**config.mk**
```make
export PLATFORM = ihp-sg13g2
export DESIGN_NAME = vga_scan
export DESIGN_NICKNAME = d
export VERILOG_FILES = /design/src/rtl/vga_pkg.sv /design/src/rtl/vga_timing.sv /design/src/rtl/vga_scan.sv
export SDC_FILE = /design/constraint.sdc
export NUM_CORES = 1
export LEC_CHECK = 0
export ABC_AREA = 1
export BUFFER_PORTS_ARGS = -buffer_cell sg13g2_buf_2
export CAP_MARGIN = 15
export CORE_UTILIZATION = 30
export CTS_CLUSTER_DIAMETER = 80
export DETAILED_ROUTE_END_ITERATION = 12
export PLACE_DENSITY = 0.45
export SLEW_MARGIN = 20
export SYNTH_ARGS = -nofsm -noshare
export SYNTH_HDL_FRONTEND = slang
export SYNTH_HIERARCHICAL = 1
export SYNTH_SLANG_ARGS = --single-unit
```
**constraint.sdc**
```tcl
create_clock -name clk -period 1.5 [get_ports clk]
set_input_delay 0.15 -clock clk [delete_from_list [all_inputs] [get_ports clk]]
set_output_delay 0.15 -clock clk [all_outputs]
set_load 0.01 [all_outputs]
```
**src/rtl/vga_pkg.sv**
```systemverilog
`default_nettype none
// ============================================================================
// Module   : vga_pkg
// Brief    : 640x480@60 timing constants, pipeline flag type, colour mapping.
// Revision : 1.0
// ============================================================================
package vga_pkg;

  localparam int H_ACTIVE = 640;
  localparam int H_FP     = 16;
  localparam int H_SYNC   = 96;
  localparam int H_BP     = 48;
  localparam int V_ACTIVE = 480;
  localparam int V_FP     = 10;
  localparam int V_SYNC   = 2;
  localparam int V_BP     = 33;
  localparam int CELL_W   = 80;
  localparam int CELL_H   = 60;
  localparam int PIPE_LAT = 3;

  localparam int H_TOTAL      = H_ACTIVE + H_FP + H_SYNC + H_BP;
  localparam int V_TOTAL      = V_ACTIVE + V_FP + V_SYNC + V_BP;
  localparam int H_SYNC_START = H_ACTIVE + H_FP;
  localparam int H_SYNC_END   = H_SYNC_START + H_SYNC - 1;
  localparam int V_SYNC_START = V_ACTIVE + V_FP;
  localparam int V_SYNC_END   = V_SYNC_START + V_SYNC - 1;

  // Width-matched copies for direct comparison against the counters.
  localparam logic [9:0] HCNT_LAST   = 10'(H_TOTAL - 1);
  localparam logic [9:0] VCNT_LAST   = 10'(V_TOTAL - 1);
  localparam logic [9:0] HCNT_ACTIVE = 10'(H_ACTIVE);
  localparam logic [9:0] VCNT_ACTIVE = 10'(V_ACTIVE);
  localparam logic [9:0] HS_START    = 10'(H_SYNC_START);
  localparam logic [9:0] HS_END      = 10'(H_SYNC_END);
  localparam logic [9:0] VS_START    = 10'(V_SYNC_START);
  localparam logic [9:0] VS_END      = 10'(V_SYNC_END);
  localparam logic [6:0] HSUB_LAST   = 7'(CELL_W - 1);
  localparam logic [5:0] VSUB_LAST   = 6'(CELL_H - 1);

  typedef struct packed {
    logic active;
    logic hsync_n;
    logic vsync_n;
    logic cursor_edge;
    logic origin;
  } vid_flags_t;

  localparam vid_flags_t FLAGS_IDLE = '{active: 1'b0, hsync_n: 1'b1, vsync_n: 1'b1,
                                        cursor_edge: 1'b0, origin: 1'b0};

  function automatic logic [11:0] code_to_rgb(input logic [2:0] c);
    return {{4{c[2]}}, {4{c[1]}}, {4{c[0]}}};
  endfunction

endpackage
`default_nettype wire

```
**src/rtl/vga_timing.sv**
```systemverilog
`default_nettype none
// ============================================================================
// Module   : vga_timing
// Brief    : Line/frame counters with division-free cell tracking and raw flags.
// Revision : 1.0
// ============================================================================
module vga_timing
  import vga_pkg::*;
(
  input  logic       clk,
  input  logic       reset,
  output logic [3:0] o_hcell,
  output logic [6:0] o_hsub,
  output logic [3:0] o_vcell,
  output logic [5:0] o_vsub,
  output logic       o_active,
  output logic       o_hsync_n,
  output logic       o_vsync_n,
  output logic       o_origin
);

  logic [9:0] r_hcnt;
  logic [9:0] r_vcnt;
  logic [3:0] r_hcell;
  logic [6:0] r_hsub;
  logic [3:0] r_vcell;
  logic [5:0] r_vsub;

  always_ff @(posedge clk) begin
    if (reset) begin
      r_hcnt  <= '0;
      r_vcnt  <= '0;
      r_hcell <= '0;
      r_hsub  <= '0;
      r_vcell <= '0;
      r_vsub  <= '0;
    end else if (r_hcnt == HCNT_LAST) begin
      r_hcnt  <= '0;
      r_hcell <= '0;
      r_hsub  <= '0;
      if (r_vcnt == VCNT_LAST) begin
        r_vcnt  <= '0;
        r_vcell <= '0;
        r_vsub  <= '0;
      end else begin
        r_vcnt <= r_vcnt + 10'd1;
        if (r_vsub == VSUB_LAST) begin
          r_vsub  <= '0;
          r_vcell <= r_vcell + 4'd1;
        end else begin
          r_vsub <= r_vsub + 6'd1;
        end
      end
    end else begin
      r_hcnt <= r_hcnt + 10'd1;
      if (r_hsub == HSUB_LAST) begin
        r_hsub  <= '0;
        r_hcell <= r_hcell + 4'd1;
      end else begin
        r_hsub <= r_hsub + 7'd1;
      end
    end
  end

  assign o_hcell   = r_hcell;
  assign o_hsub    = r_hsub;
  assign o_vcell   = r_vcell;
  assign o_vsub    = r_vsub;
  assign o_active  = (r_hcnt < HCNT_ACTIVE) && (r_vcnt < VCNT_ACTIVE);
  assign o_hsync_n = !((r_hcnt >= HS_START) && (r_hcnt <= HS_END));
  assign o_vsync_n = !((r_vcnt >= VS_START) && (r_vcnt <= VS_END));
  assign o_origin  = (r_hcnt == 10'd0) && (r_vcnt == 10'd0);

endmodule
`default_nettype wire

```
**src/rtl/vga_scan.sv**
```systemverilog
`default_nettype none
// ============================================================================
// Module   : vga_scan
// Brief    : VGA scan-out of an 8x8 cell canvas with cursor-cell outline.
// Revision : 1.0
// ============================================================================
module vga_scan
  import vga_pkg::*;
(
  input  logic       clk,
  input  logic       reset,
  input  logic [2:0] colorCode,
  input  logic [7:0] cursorX,
  input  logic [7:0] cursorY,
  output logic [7:0] rx,
  output logic [7:0] ry,
  output logic       hsync,
  output logic       vsync,
  output logic [3:0] r,
  output logic [3:0] g,
  output logic [3:0] b,
  output logic       frameStart
);

  logic [3:0] w_hcell;
  logic [6:0] w_hsub;
  logic [3:0] w_vcell;
  logic [5:0] w_vsub;
  logic       w_active;
  logic       w_hsync_n;
  logic       w_vsync_n;
  logic       w_origin;
  logic       w_on_border;
  logic       w_cursor_edge;
  vid_flags_t w_flags;

  vga_timing u_timing (
    .clk       (clk),
    .reset     (reset),
    .o_hcell   (w_hcell),
    .o_hsub    (w_hsub),
    .o_vcell   (w_vcell),
    .o_vsub    (w_vsub),
    .o_active  (w_active),
    .o_hsync_n (w_hsync_n),
    .o_vsync_n (w_vsync_n),
    .o_origin  (w_origin)
  );

  // Cursor values of 8+ never equal a visible cell index, so no outline is drawn.
  assign w_on_border   = (w_hsub == 7'd0) || (w_hsub == HSUB_LAST) ||
                         (w_vsub == 6'd0) || (w_vsub == VSUB_LAST);
  assign w_cursor_edge = w_active && w_on_border &&
                         ({4'd0, w_hcell} == cursorX) && ({4'd0, w_vcell} == cursorY);
  assign w_flags       = '{active: w_active, hsync_n: w_hsync_n, vsync_n: w_vsync_n,
                           cursor_edge: w_cursor_edge, origin: w_origin};

  // Two flag stages plus the output register give the full pipeline latency.
  vid_flags_t r_dly [PIPE_LAT-1];

  always_ff @(posedge clk) begin
    if (reset) begin
      rx         <= '0;
      ry         <= '0;
      for (int i = 0; i < PIPE_LAT - 1; i++) r_dly[i] <= FLAGS_IDLE;
      hsync      <= 1'b1;
      vsync      <= 1'b1;
      {r, g, b}  <= '0;
      frameStart <= 1'b0;
    end else begin
      rx       <= w_active ? {4'd0, w_hcell} : 8'd0;
      ry       <= w_active ? {4'd0, w_vcell} : 8'd0;
      r_dly[0] <= w_flags;
      for (int i = 1; i < PIPE_LAT - 1; i++) r_dly[i] <= r_dly[i-1];
      hsync      <= r_dly[PIPE_LAT-2].hsync_n;
      vsync      <= r_dly[PIPE_LAT-2].vsync_n;
      frameStart <= r_dly[PIPE_LAT-2].origin;
      if (!r_dly[PIPE_LAT-2].active)
        {r, g, b} <= 12'h000;
      else if (r_dly[PIPE_LAT-2].cursor_edge)
        {r, g, b} <= 12'hFFF;
      else
        {r, g, b} <= code_to_rgb(colorCode);
    end
  end

endmodule
`default_nettype wire

```
# Word-level counts from Yosys, hierarchy flattened
# Memory sizes are Yosys's and may differ from the RTL's.
# Cells that the tools add are included.
# totals
in_bits	21
memories	1
out_inout_bits	31
reg_bits	72
word_cells	74
mem_bits_rw	10
# memory_table
memory	words	width	read_ports	rd_clocked_by_memory_dff	wr	line	source
r_dly	2	5	2	0	2	vga_scan.sv:59	vid_flags_t r_dly [PIPE_LAT-1];
# classes
reduce_logical	22
magnitude_cmp	6
muxes	13
add_sub_neg	6
eq_ne	6
bitwise	4
# ops
op	n
$add A10 B1 Y10 const B	2
$eq A10 B10 Y1 const B	2
$logic_not A10 Y1	2
$mux W4	5
$eq A4 B8 Y1	2
$mux W6	2
$ge A10 B10 Y1 const B	1
$ge A10 B9 Y1 const B	1
$le A10 B10 Y1 const B	1
$le A10 B9 Y1 const B	1
$lt A10 B10 Y1 const B	1
$lt A10 B9 Y1 const B	1
$mux W10	1
$mux W5	2
$add A4 B1 Y4 const B	2
$add A7 B1 Y7 const B	1
$eq A7 B7 Y1 const B	1
$logic_and A1 B1 Y1	7
$logic_not A7 Y1	1
$add A6 B1 Y6 const B	1
$eq A6 B6 Y1 const B	1
$logic_not A6 Y1	1
$reduce_or A2 Y1	3
$logic_or A1 B1 Y1	3
other kinds (7)	12

# Depth between registers and ports, before layout
# Gate-level depths: netlist of run 1.
# logic_depth
word_depth	8
depth_mapped	9
mapped_depth_nobuf	9

# Cells and area by module
# The synthesis of run 1 kept the hierarchy.
# modules_own_cells
mod	area_per_inst_um2	n_inst	seq_area_each_um2	cells_each
vga_timing	4062.4	1	2008.5	295
vga_scan	2050.3	1	1175.7	137

# Least setup slack after synthesis of run 1
# Ideal clock, no wire load.
# synth_timing
kind	reg-to-reg
from	register u_timing.r_hcnt[7]
to	register u_timing.r_vcell[2], in the netlist u_timing/o_vcell[2]
t_required_ns	1.383
slack_ns	0.443
path_stages_with_launch	9
t_arrival_ns	0.940
n_path_buf	1
cell_sequence	dfrbpq_1 inv_1 nand2_1 nor3_1 nor2b_2 buf_8 nand3_1 nand2_1 nor2_1
# synth_between
elab_chain_cells	2
# synth_lines
item	line	source
start, declared	vga_timing.sv:22	logic [9:0] r_hcnt;
start signal, assigned	vga_timing.sv:55	r_hcnt <= r_hcnt + 10'd1;
$eq A10 B10 Y1	vga_timing.sv:37	end else if (r_hcnt == HCNT_LAST) begin
$reduce_and A2 Y1 (no source line)	n/a	
end signal, assigned	vga_timing.sv:49	r_vcell <= r_vcell + 4'd1;
end, declared	vga_timing.sv:26	logic [3:0] r_vcell;
# Every way passes these cells.
# A chain may end at the register's enable or synchronous reset.

# Final worst setup path of run 1
# layout_timing
from	register u_timing.r_hcnt[2]
to	register u_timing.r_vsub[3], in the netlist u_timing/o_vsub[3]
# layout_between
elab_chain_cells	1
# layout_lines
item	line	source
$eq A10 B10 Y1	vga_timing.sv:37	
end signal, assigned	vga_timing.sv:51	r_vsub <= r_vsub + 6'd1;
end, declared	vga_timing.sv:27	logic [5:0] r_vsub;
# Every way passes these cells.

==> metrics.md, run 1 <==
| Metric | Value |
|---|---|
| # Post-CTS Setup Buffers | `0` |
| Floorplan Core Area | `between 15000 and 20000 um^2` |
| GPL Wtd Cong | `0.4471` |
| Synthesis warning total | `4` |
| Critical Path Max Stage Delay | `0.20 ns` |
| Sw power | `about 0.74 mW` |
| Post-synthesis sequential area ratio | `0.5209` |
| Syn_area_per_cell | `between 10 and 15 um^2` |
| DRC viols | `0` |
| Final period util | `0.8477` |
| First-pass GRT wire length | `~17 mm` |
| Cell taking the most area after synthesis | `dfrbpq_1` |
| Fraction of layout cells with a size suffix above 1 | `0.1343` |
| Synthesized flop and latch total | `between 60 and 70` |
| Row count | `37` |
| Root buffer cell | `buf_8` |
| Worst hold margin | `~0.03 ns` |
| Failing checks | `fanout limit` |
| Die area | `31590 um^2` |
| Synth top cells by count | `nor2_1 (89), dfrbpq_1 (65), nand2_1 (62), inv_1 (54), nor3_1 (35)` |
| Fmax | `786.5 MHz` |
| Crit-path cells | `nand3_1 > nor2_2 > nand2_2 > nor2b_2 > buf_1 > nand2_2 > nor2_1 > nor2_1 > nor2_1` |
| WS Path Type | `reg -> reg` |
| RSZ-0062 raised after global routing | `no` |
| # Taps | `0` |
| Hold WC Path Type | `in -> reg` |
| Critical Path Start Type | `flop` |
| Via-per-instance ratio | `between 4 and 5` |
| Nets | `~570` |
| Clock network power share | `0.480` |
| Layout area overhead | `26.63%` |
| Critical path required time | `approximately 1.7 ns` |
| Synth Instances | `432` |
| VDD IR max | `roughly 4300 uV` |
| Max-fanout violation count | `1` |
| I/O pins | `52` |
| Fin. Hold Viols | `0` |
| GRT Util Overall | `0.04757` |
| Total number of vias | `2701` |
| DRT Wirelength | `10.20 mm` |
| Antenna Nets Post-Route | `0` |
| Initial DRC count | `between 100 and 150` |
| Overflow after GRT | `0` |
| Pint | `~4 mW` |
| Share of power burned in registers | `0.495` |
| Area fraction of the dominant cell type after synthesis | `0.5209` |
| Number of distinct library cells after synthesis | `27` |
| Clock slew at reported path FFs | `around 0.030 ns` |
| Ys flop type | `dfrbpq_1` |
| Final setup viols | `0` |
| Resized cells post-CTS | `0` |
| Slew @ Worst Pin | `0.2975 ns` |
| Skew-Pair Late Insertion Delay | `between 0.2 and 0.3 ns` |
| Max_cap viols | `0` |
| H-tree levels | `4` |
| CTS Hold Bufs | `1` |
| CTS buffer count | `17` |
| Total Neg Setup Slack | `0 ns` |
| DIE HEIGHT | `177.7 um` |
| Sw Ratio | `0.1551` |
| Final Max Slew Viols | `0` |
| CTS Buffer Depth | `2` |
| Initial antenna violation count | `0` |
| Status | `complete, but fails checks` |
| N_diodes | `0` |
| Clock period minus worst slack | `1.271 ns` |
| Largest cells by area after synthesis | `dfrbpq_1 (52%), nor2_1 (11%), nand2_1 (7.4%)` |
| Cell Area, Synth | `about 6100 um^2` |
| Initial DRT Pass Iterations | `4` |
| Fill cells | `~1300` |
| Final WS setup | `0.2285 ns` |
| Relative slew slack | `0.8813` |
| Most common cell in the netlist | `nor2_1` |
| Logic pwr share | `0.025` |
| Vias in the first global route | `roughly 2900` |
| Leak Pwr | `about 790 nW` |
| Number of port buffers | `43` |
| DR WL/cell | `between 15 and 20 um` |
| Crit Path Max Fanout | `7` |
| CP Capture Type | `flop` |
| Post-DP HPWL | `7.929 mm` |
| Worst path slowest cell | `dfrbpq_1` |
| Power density over cell area | `between 600 and 700 nW/um^2` |
| Die width | `~180 um` |
| Largest net degree at the start of global routing | `17` |
| Post-Place Setup Slack | `~0.24 ns` |
| Clk sinks | `65` |
| Most frequent cell on the critical path | `nor2_1` |
| CTS tree | `built` |
| Initial Util | `0.3076` |
| Final Skew | `roughly 0.005 ns` |
| Crit path DAT | `between 1 and 1.5 ns` |
-- sequential cells by signal, summed over array words and instances (netlist names) --
signal	flops
r_dly	10
u_timing/o_hsub	7
u_timing/r_hcnt	10
u_timing/o_hcell	4
frameStart	1
r	1
u_timing/o_vsub	6
u_timing/r_vcnt	10
g	1
ry	4
b	1
u_timing/o_vcell	4
vsync	1
rx	4
hsync	1
-- logic make-up (layout without fill, tap and decap cells) --
logic type | after synthesis | count (layout) | synth area share
compound gates | 22 | 22 | 0.03265
xor+xnor | 3 | 3 | 0.007124
buf+inv | 77 | 141 | 0.08341
flops | 65 | 65 | 0.5209
other cells | 3 | 73 | 0.003562
simple gates | 262 | 262 | 0.3523
-- area by class of cell --
| type | count | area [um^2] | share of cell area |
|---|---|---|---|
| repair buffers | 53 | 475.4 | 0.06142 |
| tie cells | 73 | 529.8 | 0.06845 |
| clock inverters | 15 | 81.65 | 0.01055 |
| flip-flops and latches | 65 | 3184 | 0.4114 |
| inverters | 56 | 323.0 | 0.04173 |
| clock buffers | 17 | 749.3 | 0.09681 |
| multi-input cells | 287 | 2397 | 0.3097 |
-- stage by stage --
| step | instances | instance area (um^2) | util | power [mW] |
|---|---|---|---|---|
| 2_1_floorplan | 502 | 6621 | - | 2.452 |
| 3_5_place_dp | 533 | 6893 | 0.3469 | 2.489 |
| 4_1_cts | 566 | 7740 | 0.3895 | 4.811 |
| 3_3_place_gp | 533 | 6893 | 0.3469 | 2.489 |
| 5_1_grt | 566 | 7740 | 0.3895 | 4.921 |
| 6_report | 566 | 7740 | 0.3895 | 4.751 |
-- layout by cell type (no fill, tap or decap), types with 7 or more instances in the layout --
| master | count |
|---|---|
| a21oi_1 | 19 |
| buf_1 | 7 |
| buf_16 | 16 |
| buf_2 | 45 |
| dfrbpq_1 | 65 |
| inv_1 | 69 |
| nand2_1 | 62 |
| nand2b_1 | 11 |
| nand3_1 | 22 |
| nor2_1 | 89 |
| nor2b_1 | 22 |
| nor3_1 | 35 |
| tiehi | 65 |
| tielo | 8 |
-- layer usage --
layer | wire length (um) | GRT usage
Metal4 | 24 | 0
Metal5 | 0 | 0
Metal3 | 4912 | 0.08182
Metal2 | 5262 | 0.1111
-- power groups by stage --
stage               Clock (mW)  Sequential [mW]  Combinational (mW)
detailed placement           0             2.37               0.115
CTS                       2.34             2.35               0.117
floorplan                    0             2.37              0.0786
global route              2.43             2.35               0.136
finish                    2.28             2.35               0.118
global placement             0             2.37               0.115
-- final timing paths --
path	start	to	slack, ns	cells past startpoint
min reg2reg	r_dly[0][5]	frameStart	0.26	1
max reg2reg	u_timing/r_hcnt[2]	u_timing/o_vsub[3]	0.23	9
min	colorCode[2]	r[2]	0.03	3
max	u_timing/r_hcnt[2]	u_timing/o_vsub[3]	0.23	9
-- critical path, delay by kind of cell, from the launching register on --
kind          cells  cell delay, ns
flops             1            0.20
simple gates      8            0.79
buf+inv           1            0.17
Note: power is estimated with default switching activity, not from simulation.
==> inputs of run 2 (changes only) <==
Settings changed: PLACE_DENSITY 0.45 to 0.46.
Clock period 1.5 ns to 1.1 ns, I/O delays scaled along.
==> run 2 against run 1 <==
Against the previous run: the run still ends with fanout limit unresolved; first-iteration DRC count shrank 14%; clock power grew 37%; register-to-register slack lost 0.23 ns; fmax grew 16%; die area is the same; largest power group unchanged; highest routed layer unchanged.
==> metrics.md, run 2 (same netlist as run 1, synthesis figures left out) <==
| Metric | Value |
|---|---|
| DIE HEIGHT | `177.7 um (unchanged)` |
| Die area | `31590 um^2 (unchanged)` |
| I/O pins | `52 (unchanged)` |
| Initial DRC count | `99 (-14%)` |
| Clk sinks | `65 (unchanged)` |
| Worst hold start | `cursorY[7]` |
| Overflow after GRT | `0 (unchanged)` |
| Hold WC Path Type | `in -> reg` |
| DR WL/cell | `17.60 um (-2.3%)` |
| Initial DRT Pass Iterations | `4 (unchanged)` |
| Critical Path Start Type | `flop` |
| Status | `complete, but fails checks` |
| Total Neg Setup Slack | `0 ns (unchanged)` |
| Largest net degree at the start of global routing | `17 (unchanged)` |
| Final period util | `1.000 (+0.1523)` |
| R2r setup slk | `0.00001 ns (-0.23 ns)` |
| Final Skew | `0.007223 ns (+0.002178 ns)` |
| Number of port buffers | `43 (unchanged)` |
| Sw power | `1.021 mW (+39%)` |
| Hold EP | `r_dly[0][1]` |
| Floorplan Core Area | `19870 um^2 (unchanged)` |
| Layout area overhead | `36.78%` |
| Post-DP HPWL | `8.417 mm (+6.1%)` |
| Sw Ratio | `0.1567 (+0.001608)` |
| Fin. Hold Viols | `0 (unchanged)` |
| Clock network power share | `0.478 (-0.002)` |
| Final setup viols | `0 (unchanged)` |
| Vias in the first global route | `3074 (+7.0%)` |
| Total number of vias | `2906 (+7.6%)` |
| CP Capture Type | `flop` |
| Row count | `37 (unchanged)` |
| RR Startpoint | `u_timing/r_hcnt[2]` |
| Number of cells on the worst hold path | `6 (+3)` |
| Logic pwr share | `0.029 (+0.004)` |
| Power density over cell area | `779.2 nW/um^2 (+27%)` |
| Final Max Slew Viols | `0 (unchanged)` |
| WS Path Type | `reg -> reg` |
| # Taps | `0 (unchanged)` |
| Relative slew slack | `0.9211 (+0.03972)` |
| Fmax | `909.1 MHz (+16%)` |
| H-tree levels | `4 (unchanged)` |
| CTS buffer count | `17 (unchanged)` |
| DRT Wirelength | `10.79 mm (+5.8%)` |
| Share of power burned in registers | `0.493 (-0.002)` |
| Via-per-instance ratio | `4.741 (-0.66%)` |
| Die width | `177.7 um (unchanged)` |
| Metal2 Track Usage GR | `0.1195 (+0.008447)` |
| Max_cap viols | `0 (unchanged)` |
| Worst reg2reg path depth | `8 (-1)` |
| Clock period minus worst slack | `1.100 ns (-0.1715 ns)` |
| Slew @ Worst Pin | `0.1980 ns (-0.09959 ns)` |
| Final Instance Area | `8361 um^2 (+8.0%)` |
| Regs by FF count | `r_dly: 10 flops, u_timing/r_hcnt: 10 flops, u_timing/r_vcnt: 10 flops` |
| GPL Wtd Cong | `0.4434 (-0.83%)` |
| Crit Path Max Fanout | `8 (+1)` |
| Metal4 usage | `0 (unchanged)` |
| GRT Util Overall | `0.04983 (+0.002265)` |
| Crit path DAT | `1.28 ns (-0.16 ns)` |
| Most common cell after layout, fill and taps aside | `nor2_1` |
| CTS Buffer Depth | `2 (unchanged)` |
| Leak Pwr | `754.4 nW (-3.9%)` |
| Skew-Pair Late Insertion Delay | `0.29 ns (about the same)` |
| Critical path required time | `1.28 ns (-0.39 ns)` |
| VDD IR max | `4937 uV (+15%)` |
| CTS tree | `built` |
| N_diodes | `0 (unchanged)` |
| First-pass GRT wire length | `17.90 mm (+6.1%)` |
| Antenna Nets Post-Route | `0 (unchanged)` |
| Reg2reg end | `u_timing/o_vcell[3]` |
| GR Layer Usage Metal3 | `0.08327 (+0.001445)` |
| Max-fanout violation count | `1 (unchanged)` |
| RSZ-0062 raised after global routing | `yes` |
| Pint | `5.493 mW (+37%)` |
| Initial antenna violation count | `0 (unchanged)` |
| DRC viols | `0 (unchanged)` |
| Nets | `621 (+8.2%)` |
| Failing checks | `fanout limit` |
| Clock slew at reported path FFs | `0.03 ns (about the same)` |
| Most frequent cells in the layout | `nor2_1 (79), inv_1 (68), tiehi (65), dfrbpq_1 (63), nand2_1 (55)` |
| Initial Util | `0.3076 (unchanged)` |
| Busiest layer in global routing | `Metal2` |
| DP Area | `7223 um^2 (+4.8%)` |
| Root buffer cell | `buf_8` |
| Fraction of layout cells with a size suffix above 1 | `0.1876 (+0.05333)` |
run 2: worst max-delay path: stages, from the launching register on:
cell,delay (ns)
dfrbpq_1,0.18
nand3_1,0.12
buf_2,0.11
nor3_2,0.12
nand2_2,0.13
buf_8,0.12
nor3_1,0.11
nor2b_1,0.05
nor2_1,0.05
run 2: final cells by class:
type                    instances  area (um^2)
fillers                      1281        11510
tie cells                      73        529.8
clock inverters                15        81.65
repair buffers                100        968.9
multi-input cells             287         2518
flip-flops and latches         65         3188
clock buffers                  17        749.3
inverters                      56        324.8
run 2: per-layer routing:
metal   routed length, um  part of all wire
Metal2               5702              0.53
Metal3               5040              0.47
Metal4                 47            0.0044
Metal5                  0                 0
run 2: repair_timing:
action,CTS,global route
hold buffers,3,0
gates resized for setup,1,37
setup buffers,0,7
gates cloned,0,0
endpoints found under the hold margin,3,0
setup endpoints to repair,6,48
pin swaps,0,11
run 2: how the worst max path moves through the flow:
stage               cells past startpoint  slack [ns]                   to               start
finish                                  8     0.00001  u_timing/o_vcell[3]  u_timing/r_hcnt[2]
CTS                                     8      0.0007   u_timing/r_vcnt[3]  u_timing/r_hcnt[1]
detailed placement                      8      -0.002  u_timing/o_vcell[0]  u_timing/r_hcnt[1]
global placement                        8      -0.002   u_timing/o_vsub[5]  u_timing/r_hcnt[7]
floorplan                               8        0.04  u_timing/o_vcell[2]  u_timing/r_hcnt[7]
global route                            8       -0.11   u_timing/o_vsub[5]  u_timing/r_hcnt[0]
run 2: per-stage QoR:
step / util / worst slack (ns) / total power, mW / hold slack (ns) / instances
global route: 0.4207 / -0.1096 / 6.734 / 0.05946 / 613
global placement: 0.3635 / -0.001907 / 3.406 / 0.2502 / 571
floorplan: - / 0.04265 / 3.343 / 0.1628 / 502
finish: 0.4207 / 0.00001188 / 6.514 / 0.06995 / 613
CTS: 0.4081 / 0.0006518 / 6.578 / 0.05890 / 606
detailed placement: 0.3635 / -0.001784 / 3.407 / 0.2517 / 571
run 2: power groups by stage:
stage	clock network [mW]	logic (mW)	registers, mW
floorplan	0	0.107	3.24
global placement	0	0.171	3.23
detailed placement	0	0.172	3.24
CTS	3.19	0.179	3.21
global route	3.31	0.215	3.21
finish	3.12	0.188	3.21
==> inputs of run 3 (changes only) <==
Settings changed: MAX_ROUTING_LAYER from default to Metal4.
==> run 3 against run 2 <==
Against the previous run: the flow still finishes with violations (fanout limit); global-route usage is 1.9 points higher; flip-flop and latch count stayed put; clock-buffer cell count is the same; total power hardly changed; fmax up 3.0%; via count decreased by 0.38%; die area is the same; register-to-register slack better by 0.03 ns; clock power hardly changed.
==> metrics.md, run 3 (same netlist as run 1, synthesis figures left out) <==
| Metric | Value |
|---|---|
| Fin. Hold Viols | `0 (unchanged)` |
| Initial DRC count | `87 (-12%)` |
| Worst hold margin | `0.06968 ns (-0.0002675 ns)` |
| Power density over cell area | `777.5 nW/um^2 (-0.21%)` |
| RSZ-0062 raised after global routing | `yes` |
| Post-route insts no fill | `614 (+0.16%)` |
| DRT Metal2 WL | `5.723 mm (+0.37%)` |
| Leak Pwr | `754.0 nW (about the same)` |
| Overflow after GRT | `0 (unchanged)` |
| Vias in the first global route | `3094 (+0.65%)` |
| Max-fanout violation count | `1 (unchanged)` |
| Root buffer cell | `buf_8` |
| Critical Path Max Stage Delay | `0.18 ns (about the same)` |
| Number of port buffers | `43 (unchanged)` |
| Reg2reg end | `u_timing/o_vsub[2]` |
| CP Capture Point | `u_timing/o_vsub[2]` |
| Skew-Pair Late Insertion Delay | `0.29 ns (about the same)` |
| VDD IR max | `4962 uV (+0.49%)` |
| Max_cap viols | `0 (unchanged)` |
| GPL Wtd Cong | `0.5474 (+23%)` |
| Fmax | `936.2 MHz (+3.0%)` |
| Most frequent cells in the layout | `nor2_1 (79), inv_1 (67), tiehi (65), dfrbpq_1 (63), nand2_1 (55)` |
| First-pass GRT wire length | `17.97 mm (+0.40%)` |
| Hold WC Path Type | `in -> reg` |
| Worst reg2reg path depth | `10 (+2)` |
| CTS tree | `built` |
| Slew @ Worst Pin | `0.1951 ns (-0.002842 ns)` |
| DRT Wirelength | `10.83 mm (+0.34%)` |
| Row count | `37 (unchanged)` |
| Final period util | `0.9711 (-0.02890)` |
| Nets | `622 (+0.16%)` |
| Fraction of layout cells with a size suffix above 1 | `0.1938 (+0.006209)` |
| Initial antenna violation count | `0 (unchanged)` |
| Crit path launch | `u_timing/r_hcnt[2]` |
| Failing checks | `fanout limit` |
| CP Capture Type | `flop` |
| Relative slew slack | `0.9222 (+0.001134)` |
| N_diodes | `0 (unchanged)` |
| Die area | `31590 um^2 (unchanged)` |
| Total Neg Setup Slack | `0 ns (unchanged)` |
| Most frequent cell on the critical path | `nand2_2` |
| Post-DP HPWL | `8.417 mm (unchanged)` |
| Initial DRT Pass Iterations | `4 (unchanged)` |
| Final setup viols | `0 (unchanged)` |
| R2r setup slk | `0.03 ns (+0.03 ns)` |
| Floorplan Core Area | `19870 um^2 (unchanged)` |
| Status | `complete, but fails checks` |
| I/O pins | `52 (unchanged)` |
| CTS Buffer Depth | `2 (unchanged)` |
| GRT Util Overall | `0.06902 (+0.01919)` |
| Critical Path Start Type | `flop` |
| Placed insts | `571 (unchanged)` |
| Crit path DAT | `1.24 ns (-0.04 ns)` |
| Worst path slowest cell | `dfrbpq_1` |
| DRC viols | `0 (unchanged)` |
| Antenna Nets Post-Route | `0 (unchanged)` |
| Die width | `177.7 um (unchanged)` |
| Most common cell after layout, fill and taps aside | `nor2_1` |
| DIE HEIGHT | `177.7 um (unchanged)` |
| Critical path required time | `1.27 ns (about the same)` |
| RR Startpoint | `u_timing/r_hcnt[2]` |
| Largest net degree at the start of global routing | `17 (unchanged)` |
| DR WL/cell | `17.63 um (+0.18%)` |
| DP Area | `7223 um^2 (unchanged)` |
| Clock slew at reported path FFs | `0.03 ns (about the same)` |
| Crit-path cells | `nand3_1 > buf_1 > nor2_2 > nand2_2 > nor2b_2 > buf_8 > buf_2 > nand2_2 > xnor2_1 > nor2_1` |
| H-tree levels | `4 (unchanged)` |
| Metal3 wire len | `5.044 mm (about the same)` |
| WS Path Type | `reg -> reg` |
| # Taps | `0 (unchanged)` |
| Total number of vias | `2895 (-0.38%)` |
| Clk sinks | `65 (unchanged)` |
| Regs by FF count | `r_dly: 10 flops, u_timing/r_hcnt: 10 flops, u_timing/r_vcnt: 10 flops` |
| Initial Util | `0.3076 (unchanged)` |
| Layout area overhead | `36.95%` |
| Final Max Slew Viols | `0 (unchanged)` |
| Metal4 WL | `58 um (+23%)` |
| Crit Path Max Fanout | `7 (-1)` |
| Via-per-instance ratio | `4.715 (-0.54%)` |
| Final Instance Area | `8372 um^2 (+0.13%)` |
| Clock period minus worst slack | `1.068 ns (-0.03179 ns)` |
| CTS buffer count | `17 (unchanged)` |
| Final Skew | `0.007394 ns (+0.0001712 ns)` |
[run 3: changes by cell type in the layout (fill, tap and decap cells not counted), sizes merged]
cell  before  now
buf      114  115
[run 3: worst min-delay path by stage]
stage               cells after the start                  to         from
floorplan                               1          frameStart        reset
global placement                        1         r_dly[0][5]  r_dly[0][0]
detailed placement                      1          frameStart  r_dly[0][5]
CTS                                     6         r_dly[0][1]   cursorY[7]
global route                            6         r_dly[0][1]   cursorX[5]
finish                                  2  u_timing/o_vsub[0]        reset
[run 3: final cells by class]
| class | instances | area, um^2 |
|---|---|---|
| tie | 73 | 529.8 |
| clock buffer | 17 | 749.3 |
| clock inverter | 15 | 81.65 |
| sequential | 65 | 3188 |
| inverter | 56 | 326.6 |
| multi-input combinational | 287 | 2535 |
| fill | 1283 | 11500 |
| timing repair buffer | 101 | 961.6 |
[run 3: routing by layer]
layer	track usage	up-vias	part of all wire
Metal1	-	1668	-
Metal2	0.1198	1210	0.53
Metal3	0.08316	17	0.47
Metal4	0	0	0.0054
Metal5	-	-	0
[run 3: where the power goes]
group	switching, mW	total [mW]	internal, mW
sequential	0.00905	3.21	3.20
combinational	0.109	0.188	0.0789
clock	0.898	3.11	2.21
total	1.02	6.51	5.49
[run 3: what timing repair did]
action,CTS,global route
setup buffers,0,8
endpoints found under the setup margin,6,48
hold buffers,3,0
hold endpoints to repair,3,0
gates resized for setup,1,40
pin swaps,0,13
[run 3: critical path, delay by kind of cell (launching register included)]
| kind | cells | cell delay [ns] |
|---|---|---|
| buffers and inverters | 3 | 0.26 |
| AND/OR/NAND/NOR | 6 | 0.41 |
| flip-flops | 1 | 0.18 |
| XOR/XNOR | 1 | 0.10 |
[run 3: metrics by stage]
| step | setup slack, ns | utilization | power, mW |
|---|---|---|---|
| 2_1_floorplan | 0.04265 | - | 3.343 |
| 3_3_place_gp | -0.001907 | 0.3635 | 3.406 |
| 3_5_place_dp | -0.001784 | 0.3635 | 3.407 |
| 4_1_cts | 0.0006518 | 0.4081 | 6.578 |
| 5_1_grt | -0.08190 | 0.4213 | 6.734 |
| 6_report | 0.03180 | 0.4213 | 6.509 |
